**config.mk**
```make
export PLATFORM = asap7
export DESIGN_NAME = mem_stage_hs
export DESIGN_NICKNAME = d
export VERILOG_FILES = /design/src/rtl/mem_stage_hs.sv
export SDC_FILE = /design/constraint.sdc
export NUM_CORES = 1
export LEC_CHECK = 0
export BUFFER_PORTS_ARGS = -buffer_cell BUFx2_ASAP7_75t_R
export CAP_MARGIN = 20
export CORE_MARGIN = 0.75
export CORE_UTILIZATION = 30
export CORNER = TC
export CTS_CLUSTER_DIAMETER = 20
export DETAILED_ROUTE_END_ITERATION = 10
export PLACE_DENSITY = 0.61
export SLEW_MARGIN = 15
export SYNTH_ARGS = -nofsm -noshare
export SYNTH_HDL_FRONTEND = slang
export SYNTH_SLANG_ARGS = --single-unit
```
**constraint.sdc**
```tcl
# times in ps, capacitances in fF
create_clock -name clk -period 470 [get_ports clk]
set_input_delay 47 -clock clk [delete_from_list [all_inputs] [get_ports clk]]
set_output_delay 47 -clock clk [all_outputs]
set_load 2 [all_outputs]
```
**src/rtl/mem_stage_hs.sv**
```systemverilog
// Memory pipeline stage: bus handshake FSM (IDLE/WAIT), load/store lane steering, wait timeout.
// Optional MEM_MISALIGN_TRAP_EN: misaligned half/word/double accesses raise memErr_MEM instead of being aligned.
module mem_stage_hs #(
  parameter int unsigned XLEN    = 32,
  parameter int unsigned ADDR_W  = 32,
  parameter int unsigned SIDE_W  = 96,
  parameter int unsigned TIMEOUT = 255
) (
  input  logic              clk,
  input  logic              reset_n,
  input  logic              valid_EXE,
  input  logic              regFileWe_EXE,
  input  logic [2:0]        RFWDSrcMuxSel_EXE,
  input  logic              memRe_EXE,
  input  logic              memWe_EXE,
  input  logic [2:0]        funct3_EXE,
  input  logic [XLEN-1:0]   aluResult_EXE,
  input  logic [XLEN-1:0]   RFData2_EXE,
  input  logic [SIDE_W-1:0] side_EXE,
  input  logic              flush,
  output logic              stall_out,
  output logic              bus_req,
  output logic              bus_we,
  output logic [ADDR_W-1:0] bus_addr,
  output logic [XLEN-1:0]   bus_wdata,
  output logic [XLEN/8-1:0] bus_be,
  input  logic              bus_ready,
  input  logic [XLEN-1:0]   bus_rdata,
  output logic              valid_MEM,
  output logic              regFileWe_MEM,
  output logic              memErr_MEM,
  output logic [2:0]        RFWDSrcMuxSel_MEM,
  output logic [XLEN-1:0]   aluResult_MEM,
  output logic [XLEN-1:0]   busRData_MEM,
  output logic [SIDE_W-1:0] side_MEM
);

  localparam int unsigned NB    = XLEN / 8;
  localparam int unsigned OFF_W = $clog2(NB);

  typedef enum logic {IDLE, WAIT} state_t;
  state_t state, state_n;

  logic [15:0]       cnt;
  logic              w_we, w_rfwe;
  logic [2:0]        w_sel, w_f3;
  logic [XLEN-1:0]   w_alu, w_rs2;
  logic [SIDE_W-1:0] w_side;

  logic              c_we, c_rfwe;
  logic [2:0]        c_sel, c_f3;
  logic [XLEN-1:0]   c_alu, c_rs2;
  logic [SIDE_W-1:0] c_side;

  logic [OFF_W-1:0]  off, half_off, word_off, lane_off;
  logic [XLEN-1:0]   sh, load_data, st_wdata;
  logic [NB-1:0]     st_be;
  logic              acc_ok, is_acc, mis, cap;
  logic              o_load, o_valid, o_err, o_rfwe;
  logic [XLEN-1:0]   o_rdata;

  // In WAIT the bus and writeback fields come from the captured copy, so upstream may change freely.
  always_comb begin
    if (state == WAIT) begin
      c_we = w_we;  c_rfwe = w_rfwe; c_sel = w_sel; c_f3 = w_f3;
      c_alu = w_alu; c_rs2 = w_rs2;  c_side = w_side;
    end else begin
      c_we = memWe_EXE;     c_rfwe = regFileWe_EXE; c_sel = RFWDSrcMuxSel_EXE;
      c_f3 = funct3_EXE;    c_alu = aluResult_EXE;  c_rs2 = RFData2_EXE;
      c_side = side_EXE;
    end
  end

  assign off      = c_alu[OFF_W-1:0];
  assign half_off = off & ~OFF_W'(1);
  assign word_off = off & ~OFF_W'(3);

  always_comb begin
    case (c_f3[1:0])
      2'b00: begin st_wdata = {NB{c_rs2[7:0]}};           st_be = NB'(1)  << off;      lane_off = off;      end
      2'b01: begin st_wdata = {(NB/2){c_rs2[15:0]}};      st_be = NB'(3)  << half_off; lane_off = half_off; end
      2'b10: begin st_wdata = {(XLEN/32){c_rs2[31:0]}};   st_be = NB'(15) << word_off; lane_off = word_off; end
      default: begin st_wdata = c_rs2;                    st_be = '1;                  lane_off = '0;       end
    endcase
  end

  assign sh = bus_rdata >> {lane_off, 3'b000};

  always_comb begin
    case (c_f3[1:0])
      2'b00:   load_data = c_f3[2] ? XLEN'(sh[7:0])  : XLEN'($signed(sh[7:0]));
      2'b01:   load_data = c_f3[2] ? XLEN'(sh[15:0]) : XLEN'($signed(sh[15:0]));
      2'b10:   load_data = c_f3[2] ? XLEN'(sh[31:0]) : XLEN'($signed(sh[31:0]));
      default: load_data = sh;
    endcase
  end

`ifdef MEM_MISALIGN_TRAP_EN
  always_comb begin
    case (funct3_EXE[1:0])
      2'b01:   mis = aluResult_EXE[0];
      2'b10:   mis = |aluResult_EXE[1:0];
      2'b11:   mis = (XLEN == 64) && (|aluResult_EXE[2:0]);
      default: mis = 1'b0;
    endcase
  end
`else
  assign mis = 1'b0;
`endif

  assign is_acc    = memRe_EXE | memWe_EXE;
  assign acc_ok    = reset_n & valid_EXE & ~flush & (state == IDLE);
  assign stall_out = (state == WAIT);

  assign bus_we    = bus_req & c_we;
  assign bus_be    = bus_req ? st_be : '0;
  assign bus_addr  = ADDR_W'(c_alu);
  assign bus_wdata = st_wdata;

  always_comb begin
    state_n = state;
    bus_req = 1'b0;
    cap     = 1'b0;
    o_load  = 1'b0;
    o_valid = 1'b0;
    o_err   = 1'b0;
    o_rfwe  = c_rfwe;
    o_rdata = '0;
    case (state)
      IDLE: begin
        if (acc_ok) begin
          if (!is_acc) begin
            o_load = 1'b1; o_valid = 1'b1;
          end else if (mis) begin
            o_load = 1'b1; o_valid = 1'b1; o_err = 1'b1; o_rfwe = 1'b0;
          end else begin
            bus_req = 1'b1;
            if (bus_ready) begin
              o_load = 1'b1; o_valid = 1'b1;
              o_rdata = c_we ? '0 : load_data;
            end else begin
              cap = 1'b1;
              state_n = WAIT;
            end
          end
        end
      end
      WAIT: begin
        bus_req = 1'b1;
        if (bus_ready) begin
          o_load = 1'b1; o_valid = 1'b1;
          o_rdata = c_we ? '0 : load_data;
          state_n = IDLE;
        end else if (cnt == 16'(TIMEOUT - 1)) begin
          o_load = 1'b1; o_valid = 1'b1; o_err = 1'b1; o_rfwe = 1'b0;
          state_n = IDLE;
        end
      end
      default: state_n = IDLE;
    endcase
  end

  always_ff @(posedge clk or negedge reset_n) begin
    if (!reset_n) begin
      state <= IDLE;
      cnt   <= '0;
    end else begin
      state <= state_n;
      cnt   <= (state == WAIT) ? cnt + 16'd1 : '0;
    end
  end

  always_ff @(posedge clk or negedge reset_n) begin
    if (!reset_n) begin
      w_we <= 1'b0; w_rfwe <= 1'b0; w_sel <= '0; w_f3 <= '0;
      w_alu <= '0;  w_rs2 <= '0;    w_side <= '0;
    end else if (cap) begin
      w_we <= memWe_EXE;  w_rfwe <= regFileWe_EXE; w_sel <= RFWDSrcMuxSel_EXE;
      w_f3 <= funct3_EXE; w_alu <= aluResult_EXE;  w_rs2 <= RFData2_EXE;
      w_side <= side_EXE;
    end
  end

  always_ff @(posedge clk or negedge reset_n) begin
    if (!reset_n) begin
      valid_MEM <= 1'b0; regFileWe_MEM <= 1'b0; memErr_MEM <= 1'b0;
      RFWDSrcMuxSel_MEM <= '0; aluResult_MEM <= '0; busRData_MEM <= '0; side_MEM <= '0;
    end else begin
      valid_MEM <= o_valid;
      if (o_load) begin
        regFileWe_MEM     <= o_rfwe;
        memErr_MEM        <= o_err;
        RFWDSrcMuxSel_MEM <= c_sel;
        aluResult_MEM     <= c_alu;
        busRData_MEM      <= o_rdata;
        side_MEM          <= c_side;
      end
    end
  end

endmodule

```
# Yosys cells after proc, flatten, opt, wreduce, memory -nomap -nowiden
# Cells that the tools add are included.
dict set report totals {
  mem_count 0
  wordCells 71
  ramBits 0
  rom_bits 0
  inputBits 206
  regBits 351
  out_inout_bits 237
  latchBits 0
}
dict set report classes {
  n_eq_ne 2
  div 0
  reduce_logical 1
  n_addsub 1
  muxes 41
  multipliers 0
  magnitude_cmp 0
  n_shift 3
  bitwise 7
}
# op count
set op_table {}
lappend op_table {{32-bit two-way mux} 8}
lappend op_table {{32-bit one-hot mux with 2 select lines} 3}
lappend op_table {{96-bit two-way mux} 1}
lappend op_table {{32-bit by 5-bit >> shifter with 32-bit output} 1}
lappend op_table {{1-bit two-way mux} 18}
lappend op_table {{16-bit by 1-bit adder with 16-bit output (second input constant)} 1}
lappend op_table {{16-bit by 8-bit equality test with 1-bit output (second input constant)} 1}
lappend op_table {{16-bit two-way mux} 1}
lappend op_table {{1-bit one-hot mux with 2 select lines} 5}
lappend op_table {{4-bit one-hot mux with 2 select lines} 1}
lappend op_table {{3-bit two-way mux} 2}
lappend op_table {{1-bit AND} 4}
lappend op_table {{4-bit two-way mux} 1}
lappend op_table {{2-bit one-hot mux with 2 select lines} 1}
lappend op_table {{1-bit by 2-bit left shift with 4-bit output (first input constant)} 1}
lappend op_table {{2-bit by 2-bit left shift with 4-bit output (first input constant)} 1}
lappend op_table {{2-bit by 1-bit equality test with 1-bit output (second input constant)} 1}
lappend op_table {{2-bit logical NOT} 1}
lappend op_table {{1-bit NOT} 2}
lappend op_table {{1-bit bitwise OR} 1}

# Depth between registers and ports, before layout
# Gate-level depths: netlist (run 1).
dict set report logic_depth {
  ltp_word 11
  depth_mapped 10
  depth_no_buf 8
}

# Least setup slack after synthesis (run 1)
# No wires, ideal clock.
dict set report synth_timing {
  kind {reg2reg}
  start {reg cnt[0]}
  end {reg cnt[15]}
  slack_ps 74.8
  stages_incl_launch_ff 8
  setup_time_ps 18.6
  synth_period_minus_slack_ps 395.2
  path_buffers 0
  t_arrival_ps 376.6
  required_ps 451.4
  path_cell_list {DFFASRHQNx1 > OR4x1 > OR4x1 > OR5x1 > OR3x1 > OR3x1 > XOR2x2 > AND2x4}
}
dict set report synth_between {
  elab_chain_len 2
}
# element line
set synth_rtl {}
lappend synth_rtl {{start, declared} 44} ;# logic [15:0] cnt;
lappend synth_rtl {{start signal, assigned} 169} ;# cnt <= (state == WAIT) ? cnt + 16'd1 : '0;
lappend synth_rtl {{16-bit by 1-bit adder with 16-bit output} 169}
lappend synth_rtl {{16-bit two-way mux} 169}
# No other way between the ends.
# A chain may end at the register's enable or synchronous reset.

# Worst setup path after layout (run 1)
dict set report layout_timing {
  start {reg state (netlist: stall_out)}
  end {out bus_wdata[19]}
}
dict set report layout_between {
  elab_chain_len 3
  elab_cells_between_ends 5
  cone_classes {1 x eq/ne; 3 x mux; 1 x reduce/logical}
}
# element line
set layout_rtl {}
lappend layout_rtl {{start, declared} 42} ;# state_t state, state_n;
lappend layout_rtl {{start signal, assigned} 168} ;# state <= state_n;
lappend layout_rtl {{3-bit two-way mux} 64} ;# if (state == WAIT) begin
lappend layout_rtl {{2-bit by 1-bit equality test with 1-bit output or 2-bit logical NOT (tied branches)} 79} ;# case (c_f3[1:0])
lappend layout_rtl {{32-bit one-hot mux with 2 select lines *} 79}
lappend layout_rtl {{end, declared} 25} ;# output logic [XLEN-1:0] bus_wdata,
# Mark *: on every way between the ends. The rest lies on a longest branch, timed or not.

==> results of run 1 <==
-- worst register-to-register path, stage delays in order, from the launching register on --
cell         delay [ps]
DFFASRHQNx1          72
BUFx10               41
BUFx24               77
BUFx6f               21
NAND2x1              12
OA21x2               23
AND3x1               70
BUFx3                49
AO32x1               26
-- through the flow --
stage | area (µm²) | util
finish | 349 | 0.415
global route | 349 | 0.415
CTS | 345 | 0.411
detailed placement | 305 | 0.363
global placement | 305 | 0.363
floorplan | 269 | -
-- final cells by class --
class,count,area share
Tap cell,268,0.0224
Multi-Input combinational cell,1047,0.294
Clock buffer,30,0.0222
Sequential cell,351,0.382
Timing Repair Buffer,932,0.207
Clock inverter,9,0.00385
Tie cell,351,0.0440
Inverter,196,0.0247
-- where the power goes --
part / internal (mW) / switching [mW]
Sequential: 1.06 / 0.151
Combinational: 0.461 / 0.429
Clock: 0.355 / 0.338
Total: 1.88 / 0.918
-- sequential cells by signal, summed over array words and instances (netlist names), 3 cells and up --
register	count
w_f3	3
w_rs2	32
side_MEM	96
w_sel	3
w_side	96
aluResult_MEM	32
w_alu	32
cnt	16
RFWDSrcMuxSel_MEM	3
busRData_MEM	32
-- what timing repair did --
action	in CTS	in global routing
gates resized for setup	2	4
setup buffers	0	4
hold endpoints to repair	310	4
cloned	0	4
endpoints found under the setup margin	2	16
hold buffers	433	4
pin swaps	0	0
-- Yosys cell counts (all sizes together) --
master and number:
TIEHI 1, OA21 54, AO22 25, INV 196
NAND2 115, DFFASRHQN 351, OAI21 9, AND2 32
AO221 16, AO32 13, AND5 2, OA211 115
NOR2 222, AND3 16, OR3 17, BUF 134
XOR2 8, AO31 1, OR4 2, AO211 1
AOI21 102, AND4 2, OR2 39, AO21 255
OR5 1
-- metal layers --
| layer | track usage | up-vias |
|---|---|---|
| M5 | 0.0227 | 0 |
| M1 | - | 7703 |
| M2 | 0.202 | 11800 |
| M4 | 0.0315 | 329 |
| M3 | 0.186 | 1457 |
| M7 | 0 | - |
| M6 | 0 | 0 |
-- cells by family (layout without fill, tap and decap cells) --
group           count (synthesis)  count (layout)  synth area share
compound gates                591             591             0.243
simple gates                  448             448             0.155
flops                         351             351             0.524
buf+inv                       330            1167            0.0723
xor+xnor                        8               8           0.00505
other cells                     1             351          0.000172
-- worst max-delay path by stage --
stage,slack [ps],cells past startpoint,endpoint
3_3_place_gp,56,8,busRData_MEM[19]$_DFFE_PN0P_
4_1_cts,3,6,bus_be[2]
5_1_grt,0.4,8,bus_wdata[19]
6_report,17,8,bus_wdata[19]
2_1_floorplan,75,7,cnt[15]$_DFF_PN0_
3_5_place_dp,51,8,busRData_MEM[19]$_DFFE_PN0P_
==> flow_metrics.env, run 1 <==
export IMPL_drive_gt1_frac=0.420
export IMPL_whs_ps=6.15
export IMPL_cpMaxStageDelayCell="DFFASRHQNx1"
export IMPL_fin_ws_ps=16.6
export IMPL_critPathLaunchType="flip-flop"
export IMPL_hold_class="in2reg"
export IMPL_drt_pass1_iterations=4
export IMPL_seqCellArea_um2=133
export IMPL_crit_type="reg2out"
export IMPL_ys_types=27
export IMPL_io_pins=443
export IMPL_cts_tree="done"
export IMPL_yosys_warnings=1
export IMPL_power_leakage_nw=247
export IMPL_tightest_slew_ps=304
export IMPL_worstSetupEndpointType="output pin"
export IMPL_final_common_cell="BUFx2"
export IMPL_peakVddDrop_mv=2.93
export IMPL_fmax_ghz=2.21
export IMPL_synth_area_leader_cell="DFFASRHQNx1"
export IMPL_final_hold_violation_count=0
export IMPL_critPathMostFrequentCell="BUFx6f"
export IMPL_reg2reg_from="stall_out$_DFF_PN0_"
export IMPL_fillers=4106
export IMPL_dr_wl_m4_um=842
export IMPL_rsz0062_at_grt="true"
export IMPL_stdcell_count=3184
export IMPL_crit_fanout=38
export IMPL_relSlewSlack=0.0510
export IMPL_clock_path_buffers=3
export IMPL_ys_top_cells_by_area="DFFASRHQNx1 52%, AO21x1 8.8%, NOR2x1 7.6%"
export IMPL_cp_cell_sequence="BUFx6f -> BUFx6f -> BUFx24 -> NAND2x1 -> OA211x2 -> INVx1 -> OA21x2 -> BUFx2"
export IMPL_clock_skew_ps=11.4
export IMPL_netlist_area_leader_share=0.524
export IMPL_critPathBufInv=5
export IMPL_p_total_mw=2.80
export IMPL_area_delta_synth_final_pct=37.3
export IMPL_portBuffers=442
export IMPL_hp_start="side_EXE[71]"
export IMPL_grt_total_usage=0.0905
export IMPL_outcome="complete, no violations"
export IMPL_finalNetCount=3107
export IMPL_place_inst=2697
export IMPL_rr_worst_depth=8
export IMPL_multi_input_area_um2=103
export IMPL_rows=107
export IMPL_ys_ff_latch=351
export IMPL_drt_initial_drc_count=607
export IMPL_r2r_slack_ps=53
export IMPL_dieArea_um2=936
export IMPL_path_delay_family="buffers and inverters"
export IMPL_cts_max_level=1
export IMPL_clock_sinks=351
export IMPL_grt_pass1_wl_mm=10.9
export IMPL_core_um2=839
export IMPL_power_density_mw_per_mm2=8030
export IMPL_synth_area_um2=254
export IMPL_dpl_hpwl_mm=5.06
export IMPL_min_to="side_MEM[71]$_DFFE_PN0P_"
export IMPL_period_share=0.965
export IMPL_start_util=0.303
export IMPL_crit_required_ps=423
export IMPL_avgViaCountPerCell=6.70
export IMPL_num_antenna_cells=0
export IMPL_wl_m2_mm=2.55
export IMPL_synth_cells=1729
export IMPL_post_drt_wl_per_cell_um=2.30
export IMPL_dp_slack_ps=51.3
export IMPL_ant_nets=0
export IMPL_final_max_slew_violation_count=0
export IMPL_wirelength_mm=7.31
export IMPL_wl_m3_mm=3.57
export IMPL_clkLatencyLatePin_ps=99
export IMPL_reg2reg_to="busRData_MEM[4]$_DFFE_PN0P_"
export IMPL_cts_reportedPaths_clkPinSlew_ps=17
export IMPL_place_gp_congestion=0.578
export IMPL_tns_ps=0
export IMPL_syn_avg_cell_area_um2=0.147
export IMPL_die_height_um=30.6
export IMPL_grt_max_degree=114
export IMPL_critPathLaunch="stall_out$_DFF_PN0_"
export IMPL_vias=21300
export IMPL_drcViolationCount=0
export IMPL_clockRootBuffer="BUFx8"
export IMPL_cts_inserted_buffers=22
export IMPL_drv_cap=0
export IMPL_setup_viol=0
export IMPL_grt_overflow_total=0
export IMPL_arrival_ps=406
export IMPL_final_cell_mix="882 x BUFx2, 351 x DFFASRHQNx1, 351 x TIEHIx1, 253 x AO21x1, 221 x NOR2x1"
export IMPL_ys_seq_area_frac=0.524
export IMPL_routed_top_layer="M5"
export IMPL_crit_path_max_incr_delay_ps=70
export IMPL_die_w_um=30.6
export IMPL_grt_pass1_vias=19900
export IMPL_hold_depth=5
export IMPL_fin_crit_ps=453
Power figures use the tool's default switching activity.
==> inputs of run 2 (changes only) <==
--- a/config.mk
+++ b/config.mk
@@ -12,6 +12,7 @@
 export CORNER = TC
 export CTS_CLUSTER_DIAMETER = 20
 export DETAILED_ROUTE_END_ITERATION = 10
+export HOLD_SLACK_MARGIN = 12.0
 export PLACE_DENSITY = 0.61
 export SLEW_MARGIN = 15
 export SYNTH_ARGS = -nofsm -noshare
==> flow_metrics.env, run 2 (synthesized netlist as in run 1, its figures left out) <==
export IMPL_outcome="complete, no violations"
export IMPL_reg2reg_from="stall_out$_DFF_PN0_"
export IMPL_reg2reg_to="busRData_MEM[4]$_DFFE_PN0P_"
export IMPL_drcViolationCount=0
export IMPL_rr_worst_depth=8
export IMPL_drv_cap=0
export IMPL_relSlewSlack=0.107
export IMPL_post_drt_wl_per_cell_um=2.23
export IMPL_clock_sinks=351
export IMPL_dpl_hpwl_mm=5.06
export IMPL_arrival_ps=415
export IMPL_cts_reportedPaths_clkPinSlew_ps=17
export IMPL_worstSetupEndpointType="output pin"
export IMPL_io_pins=443
export IMPL_die_w_um=30.6
export IMPL_cts_inserted_buffers=22
export IMPL_cts_tree="done"
export IMPL_placed_area_um2=305
export IMPL_crit_required_ps=423
export IMPL_power_density_mw_per_mm2=8010
export IMPL_hold_class="in2reg"
export IMPL_r2r_slack_ps=40
export IMPL_clock_skew_ps=11.3
export IMPL_die_height_um=30.6
export IMPL_ant_nets=0
export IMPL_design_area_um2=358
export IMPL_drive_gt1_frac=0.444
export IMPL_clock_path_buffers=3
export IMPL_area_delta_synth_final_pct=41.0
export IMPL_tightest_slew_ps=286
export IMPL_critPathLaunch="stall_out$_DFF_PN0_"
export IMPL_rows=107
export IMPL_vias=21700
export IMPL_wirelength_mm=7.38
export IMPL_period_share=0.983
export IMPL_cts_max_level=1
export IMPL_core_um2=839
export IMPL_grt_pass1_wl_mm=11.1
export IMPL_grt_overflow_total=0
export IMPL_p_int_mw=1.93
export IMPL_critPathLaunchType="flip-flop"
export IMPL_reg_largest_list="side_MEM: 96 flops, w_side: 96 flops"
export IMPL_portBuffers=442
export IMPL_fmax_ghz=2.16
export IMPL_crit_fanout=49
export IMPL_clkLatencyLatePin_ps=98
export IMPL_cp_endpoint="bus_be[1]"
export IMPL_avgViaCountPerCell=6.56
export IMPL_hold_depth=4
export IMPL_dieArea_um2=936
export IMPL_power_leakage_nw=256
export IMPL_comb_power_share=0.334
export IMPL_place_gp_congestion=0.578
export IMPL_crit_type="reg2out"
export IMPL_start_util=0.303
export IMPL_fin_crit_ps=462
export IMPL_final_hold_violation_count=0
export IMPL_switching_share=0.326
export IMPL_drt_pass1_iterations=5
export IMPL_p_sw_mw=0.935
export IMPL_power_frac_clock=0.242
export IMPL_finalNetCount=3234
export IMPL_peakVddDrop_mv=2.84
export IMPL_fillers=4128
export IMPL_grt_total_usage=0.0914
export IMPL_grt_max_degree=114
export IMPL_rsz0062_at_grt="true"
export IMPL_whs_ps=16.9
export IMPL_clockRootBuffer="BUFx8"
export IMPL_p_total_mw=2.87
export IMPL_final_cell_mix="1,009 x BUFx2, 351 x DFFASRHQNx1, 351 x TIEHIx1, 253 x AO21x1, 221 x NOR2x1"
export IMPL_seq_power_share=0.424
export IMPL_grt_pass1_vias=20500
export IMPL_drt_initial_drc_count=600
export IMPL_num_antenna_cells=0
export IMPL_final_common_cell="BUFx2"
export IMPL_final_max_slew_violation_count=0
export IMPL_setup_viol=0
## run 2: cell types whose count changed in the layout (fill, tap and decap cells not counted)
cell,change
BUFx2,+127
## run 2: worst min-delay path by stage
| stage | slack, ps | start | end |
|---|---|---|---|
| finish | 17 | bus_rdata[1] | busRData_MEM[1]$_DFFE_PN0P_ |
| global placement | 50 | reset_n | w_alu[21]$_DFFE_PN0P_ |
| global route | 12 | bus_rdata[1] | busRData_MEM[1]$_DFFE_PN0P_ |
| CTS | -13 | bus_rdata[20] | busRData_MEM[20]$_DFFE_PN0P_ |
| floorplan | 26 | reset_n | RFWDSrcMuxSel_MEM[0]$_DFFE_PN0P_ |
| detailed placement | 51 | reset_n | w_alu[18]$_DFFE_PN0P_ |
## run 2: power by group through the flow
stage / registers, mW / clock network [mW] / logic [mW]
floorplan: 1.21 / 0 / 0.525
global placement: 1.23 / 0 / 0.772
detailed placement: 1.23 / 0 / 0.778
CTS: 1.21 / 0.704 / 0.945
global route: 1.23 / 0.730 / 1.01
finish: 1.21 / 0.694 / 0.958
## run 2: stage by stage
stage / worst slack [ps] / std cells / utilization / setup TNS, ps
5_1_grt: -7.32 / 3311 / 0.426 / -15.2
2_1_floorplan: 74.8 / 2079 / - / 0
3_5_place_dp: 51.3 / 2697 / 0.363 / 0
4_1_cts: 3.16 / 3284 / 0.421 / 0
3_3_place_gp: 55.9 / 2697 / 0.363 / 0
6_report: 7.83 / 3311 / 0.426 / 0
## run 2: per-layer routing
metal | up-vias | routed length, µm | GRT usage
M6 | 0 | 0 | 0
M2 | 12000 | 2530 | 0.201
M3 | 1470 | 3670 | 0.191
M1 | 7957 | - | -
M5 | 0 | 344 | 0.0220
M7 | - | 0 | 0
M4 | 347 | 832 | 0.0308
## run 2: area by class of cell
class,instances,area (µm²),share of cell area
clock buffer,30,7.73,0.0216
clock inverter,9,1.34,0.00375
inverter,196,8.60,0.0240
multi-input combinational,1047,103,0.287
sequential,351,133,0.372
tap,268,7.81,0.0218
tie,351,15.4,0.0429
timing repair buffer,1059,81.5,0.228
## run 2: critical path, stage by stage, from the launching register on
cell,delay [ps]
DFFASRHQNx1,72
BUFx10,41
BUFx24,55
BUFx6f,21
OAI21x1,17
OA21x2,32
AND2x2,23
BUFx2,23
## run 2: what timing repair did
action / 4_1_cts / 5_1_grt
hold endpoints to repair: 364 / 11
setup buffers: 0 / 4
endpoints found under the setup margin: 2 / 16
gates cloned: 0 / 4
hold buffers: 548 / 16
resized for setup: 2 / 4
==> inputs of run 3 (changes only) <==
--- a/config.mk
+++ b/config.mk
@@ -5,7 +5,8 @@
 export SDC_FILE = /design/constraint.sdc
 export NUM_CORES = 1
 export LEC_CHECK = 0
-export BUFFER_PORTS_ARGS = -buffer_cell BUFx2_ASAP7_75t_R
+export ABC_CLOCK_PERIOD_IN_PS = 510
+export BUFFER_PORTS_ARGS = -buffer_cell BUFx4_ASAP7_75t_R
 export CAP_MARGIN = 20
 export CORE_MARGIN = 0.75
 export CORE_UTILIZATION = 30
==> constraint.sdc (replaced) <==
# times in ps, capacitances in fF
create_clock -name clk -period 510 [get_ports clk]
set_input_delay 51 -clock clk [delete_from_list [all_inputs] [get_ports clk]]
set_output_delay 51 -clock clk [all_outputs]
set_load 2 [all_outputs]
==> flow_metrics.env, run 3 (synthesized netlist as in run 1, its figures left out) <==
export IMPL_outcome="complete, no violations"
export IMPL_grt_total_usage=0.0912
export IMPL_drt_initial_drc_count=553
export IMPL_wirelength_mm=7.23
export IMPL_grt_pass1_wl_mm=11.0
export IMPL_cts_tree="done"
export IMPL_io_pins=443
export IMPL_cp_endpoint="bus_wdata[22]"
export IMPL_ant_nets=0
export IMPL_critPathLaunch="stall_out$_DFF_PN0_"
export IMPL_clock_sinks=351
export IMPL_fmax_ghz=2.05
export IMPL_num_antenna_cells=0
export IMPL_critPathLaunchType="flip-flop"
export IMPL_tightest_slew_ps=253
export IMPL_final_common_cell="BUFx4"
export IMPL_dieArea_um2=936
export IMPL_final_cell_mix="441 x BUFx4, 426 x BUFx2, 351 x DFFASRHQNx1, 351 x TIEHIx1, 255 x AO21x1"
export IMPL_post_drt_wl_per_cell_um=2.29
export IMPL_crit_fanout=78
export IMPL_portBuffers=442
export IMPL_grt_overflow_total=0
export IMPL_drive_gt1_frac=0.414
export IMPL_crit_type="reg2out"
export IMPL_place_gp_congestion=0.572
export IMPL_rr_worst_depth=8
export IMPL_final_hold_violation_count=0
export IMPL_dpl_hpwl_mm=5.10
export IMPL_post_cts_setup_buffers=0
export IMPL_power_leakage_nw=263
export IMPL_drv_cap=0
export IMPL_reg2reg_to="side_MEM[26]$_DFFE_PN0P_"
export IMPL_cts_max_level=1
export IMPL_final_max_slew_violation_count=0
export IMPL_reg2reg_from="cnt[7]$_DFF_PN0_"
export IMPL_period_share=0.956
export IMPL_finalNetCount=3077
export IMPL_power_density_mw_per_mm2=7400
export IMPL_avgViaCountPerCell=6.63
export IMPL_r2r_slack_ps=66
export IMPL_setup_viol=0
export IMPL_area_delta_synth_final_pct=40.9
export IMPL_grt_max_degree=119
export IMPL_worstSetupEndpointType="output pin"
export IMPL_crit_required_ps=459
export IMPL_peakVddDrop_mv=2.55
export IMPL_p_total_mw=2.65
export IMPL_cts_inserted_buffers=22
export IMPL_arrival_ps=436
export IMPL_core_um2=839
export IMPL_start_util=0.303
export IMPL_clock_path_buffers=3
export IMPL_rsz0062_at_grt="false"
export IMPL_hold_class="in2reg"
export IMPL_clock_skew_ps=8.52
export IMPL_vias=20900
export IMPL_relSlewSlack=0.209
export IMPL_tns_ps=0
export IMPL_die_height_um=30.6
export IMPL_clockRootBuffer="BUFx8"
export IMPL_drcViolationCount=0
export IMPL_clkLatencyLatePin_ps=94
export IMPL_rows=107
export IMPL_fin_crit_ps=487
export IMPL_drt_pass1_iterations=4
export IMPL_cts_reportedPaths_clkPinSlew_ps=17
export IMPL_reg_largest_list="side_MEM: 96 flops, w_side: 96 flops"
export IMPL_die_w_um=30.6
export IMPL_grt_pass1_vias=19900
-- run 3: changes by cell type in the layout (fill, tap and decap cells not counted), moves of 2 or more --
cell,delta
BUFx10,-3
BUFx3,-6
BUFx4,+441
AO21x2,-2
BUFx6f,-6
INVx5,+2
BUFx2,-583
CKINVDCx11,-2
AO21x1,+2
-- run 3: worst max-delay path, cell delays in order, from the launching register on --
cell and delay [ps]:
DFFASRHQNx1 66, BUFx6f 42, BUFx10 42, BUFx24 51
NAND2x1 24, OA211x2 29, INVx1 9, OA21x2 17
BUFx4 27
-- run 3: metal layers --
layer / wire length [µm] / track usage / up-vias
M1: - / - / 7644
M2: 2570 / 0.202 / 11600
M3: 3550 / 0.189 / 1342
M4: 778 / 0.0319 / 328
M5: 335 / 0.0222 / 0
M6: 0 / 0 / 0
M7: 0 / 0 / -
-- run 3: how the worst min path moves through the flow --
stage,startpoint,to,cells after the start
2_1_floorplan,reset_n,RFWDSrcMuxSel_MEM[0]$_DFFE_PN0P_,0
3_3_place_gp,reset_n,w_alu[20]$_DFFE_PN0P_,1
3_5_place_dp,side_MEM[0]$_DFFE_PN0P_,side_MEM[0]$_DFFE_PN0P_,1
4_1_cts,side_EXE[58],side_MEM[58]$_DFFE_PN0P_,5
5_1_grt,side_EXE[82],w_side[82]$_DFFE_PN0P_,4
6_report,aluResult_EXE[6],w_alu[6]$_DFFE_PN0P_,4
-- run 3: report_power, final --
part / switching (mW) / internal [mW]
Combinational: 0.392 / 0.502
Clock: 0.312 / 0.322
Sequential: 0.139 / 0.980
Total: 0.843 / 1.80
-- run 3: repair_timing --
action                                 in CTS  in global routing
gates resized for setup                     1                  1
pin swaps                                   0                  0
setup endpoints to repair                   2                  4
hold buffers                              422                  1
endpoints found under the hold margin     343                  5
cloned                                      0                  0
-- run 3: area by class of cell --
type | count | area (µm²)
sequential | 351 | 133
clock buffer | 28 | 7.54
multi-input combinational | 1047 | 103
tap | 268 | 7.81
clock inverter | 12 | 1.55
inverter | 196 | 8.60
timing repair buffer | 902 | 81.4
tie | 351 | 15.4
fill | 4084 | 481
-- run 3: metrics by stage --
| step | hold slack, ps | cell area [µm²] | worst slack, ps | cells | util |
|---|---|---|---|---|---|
| 3_5_place_dp | 57.8 | 316 | 77.6 | 2688 | 0.377 |
| 3_3_place_gp | 57.6 | 316 | 82.5 | 2688 | 0.377 |
| 2_1_floorplan | 29.8 | 269 | 115 | 2079 | - |
| 4_1_cts | 12.0 | 356 | 17.0 | 3150 | 0.424 |
| 6_report | 19.0 | 358 | 22.6 | 3155 | 0.426 |
| 5_1_grt | 12.2 | 358 | 3.14 | 3155 | 0.426 |
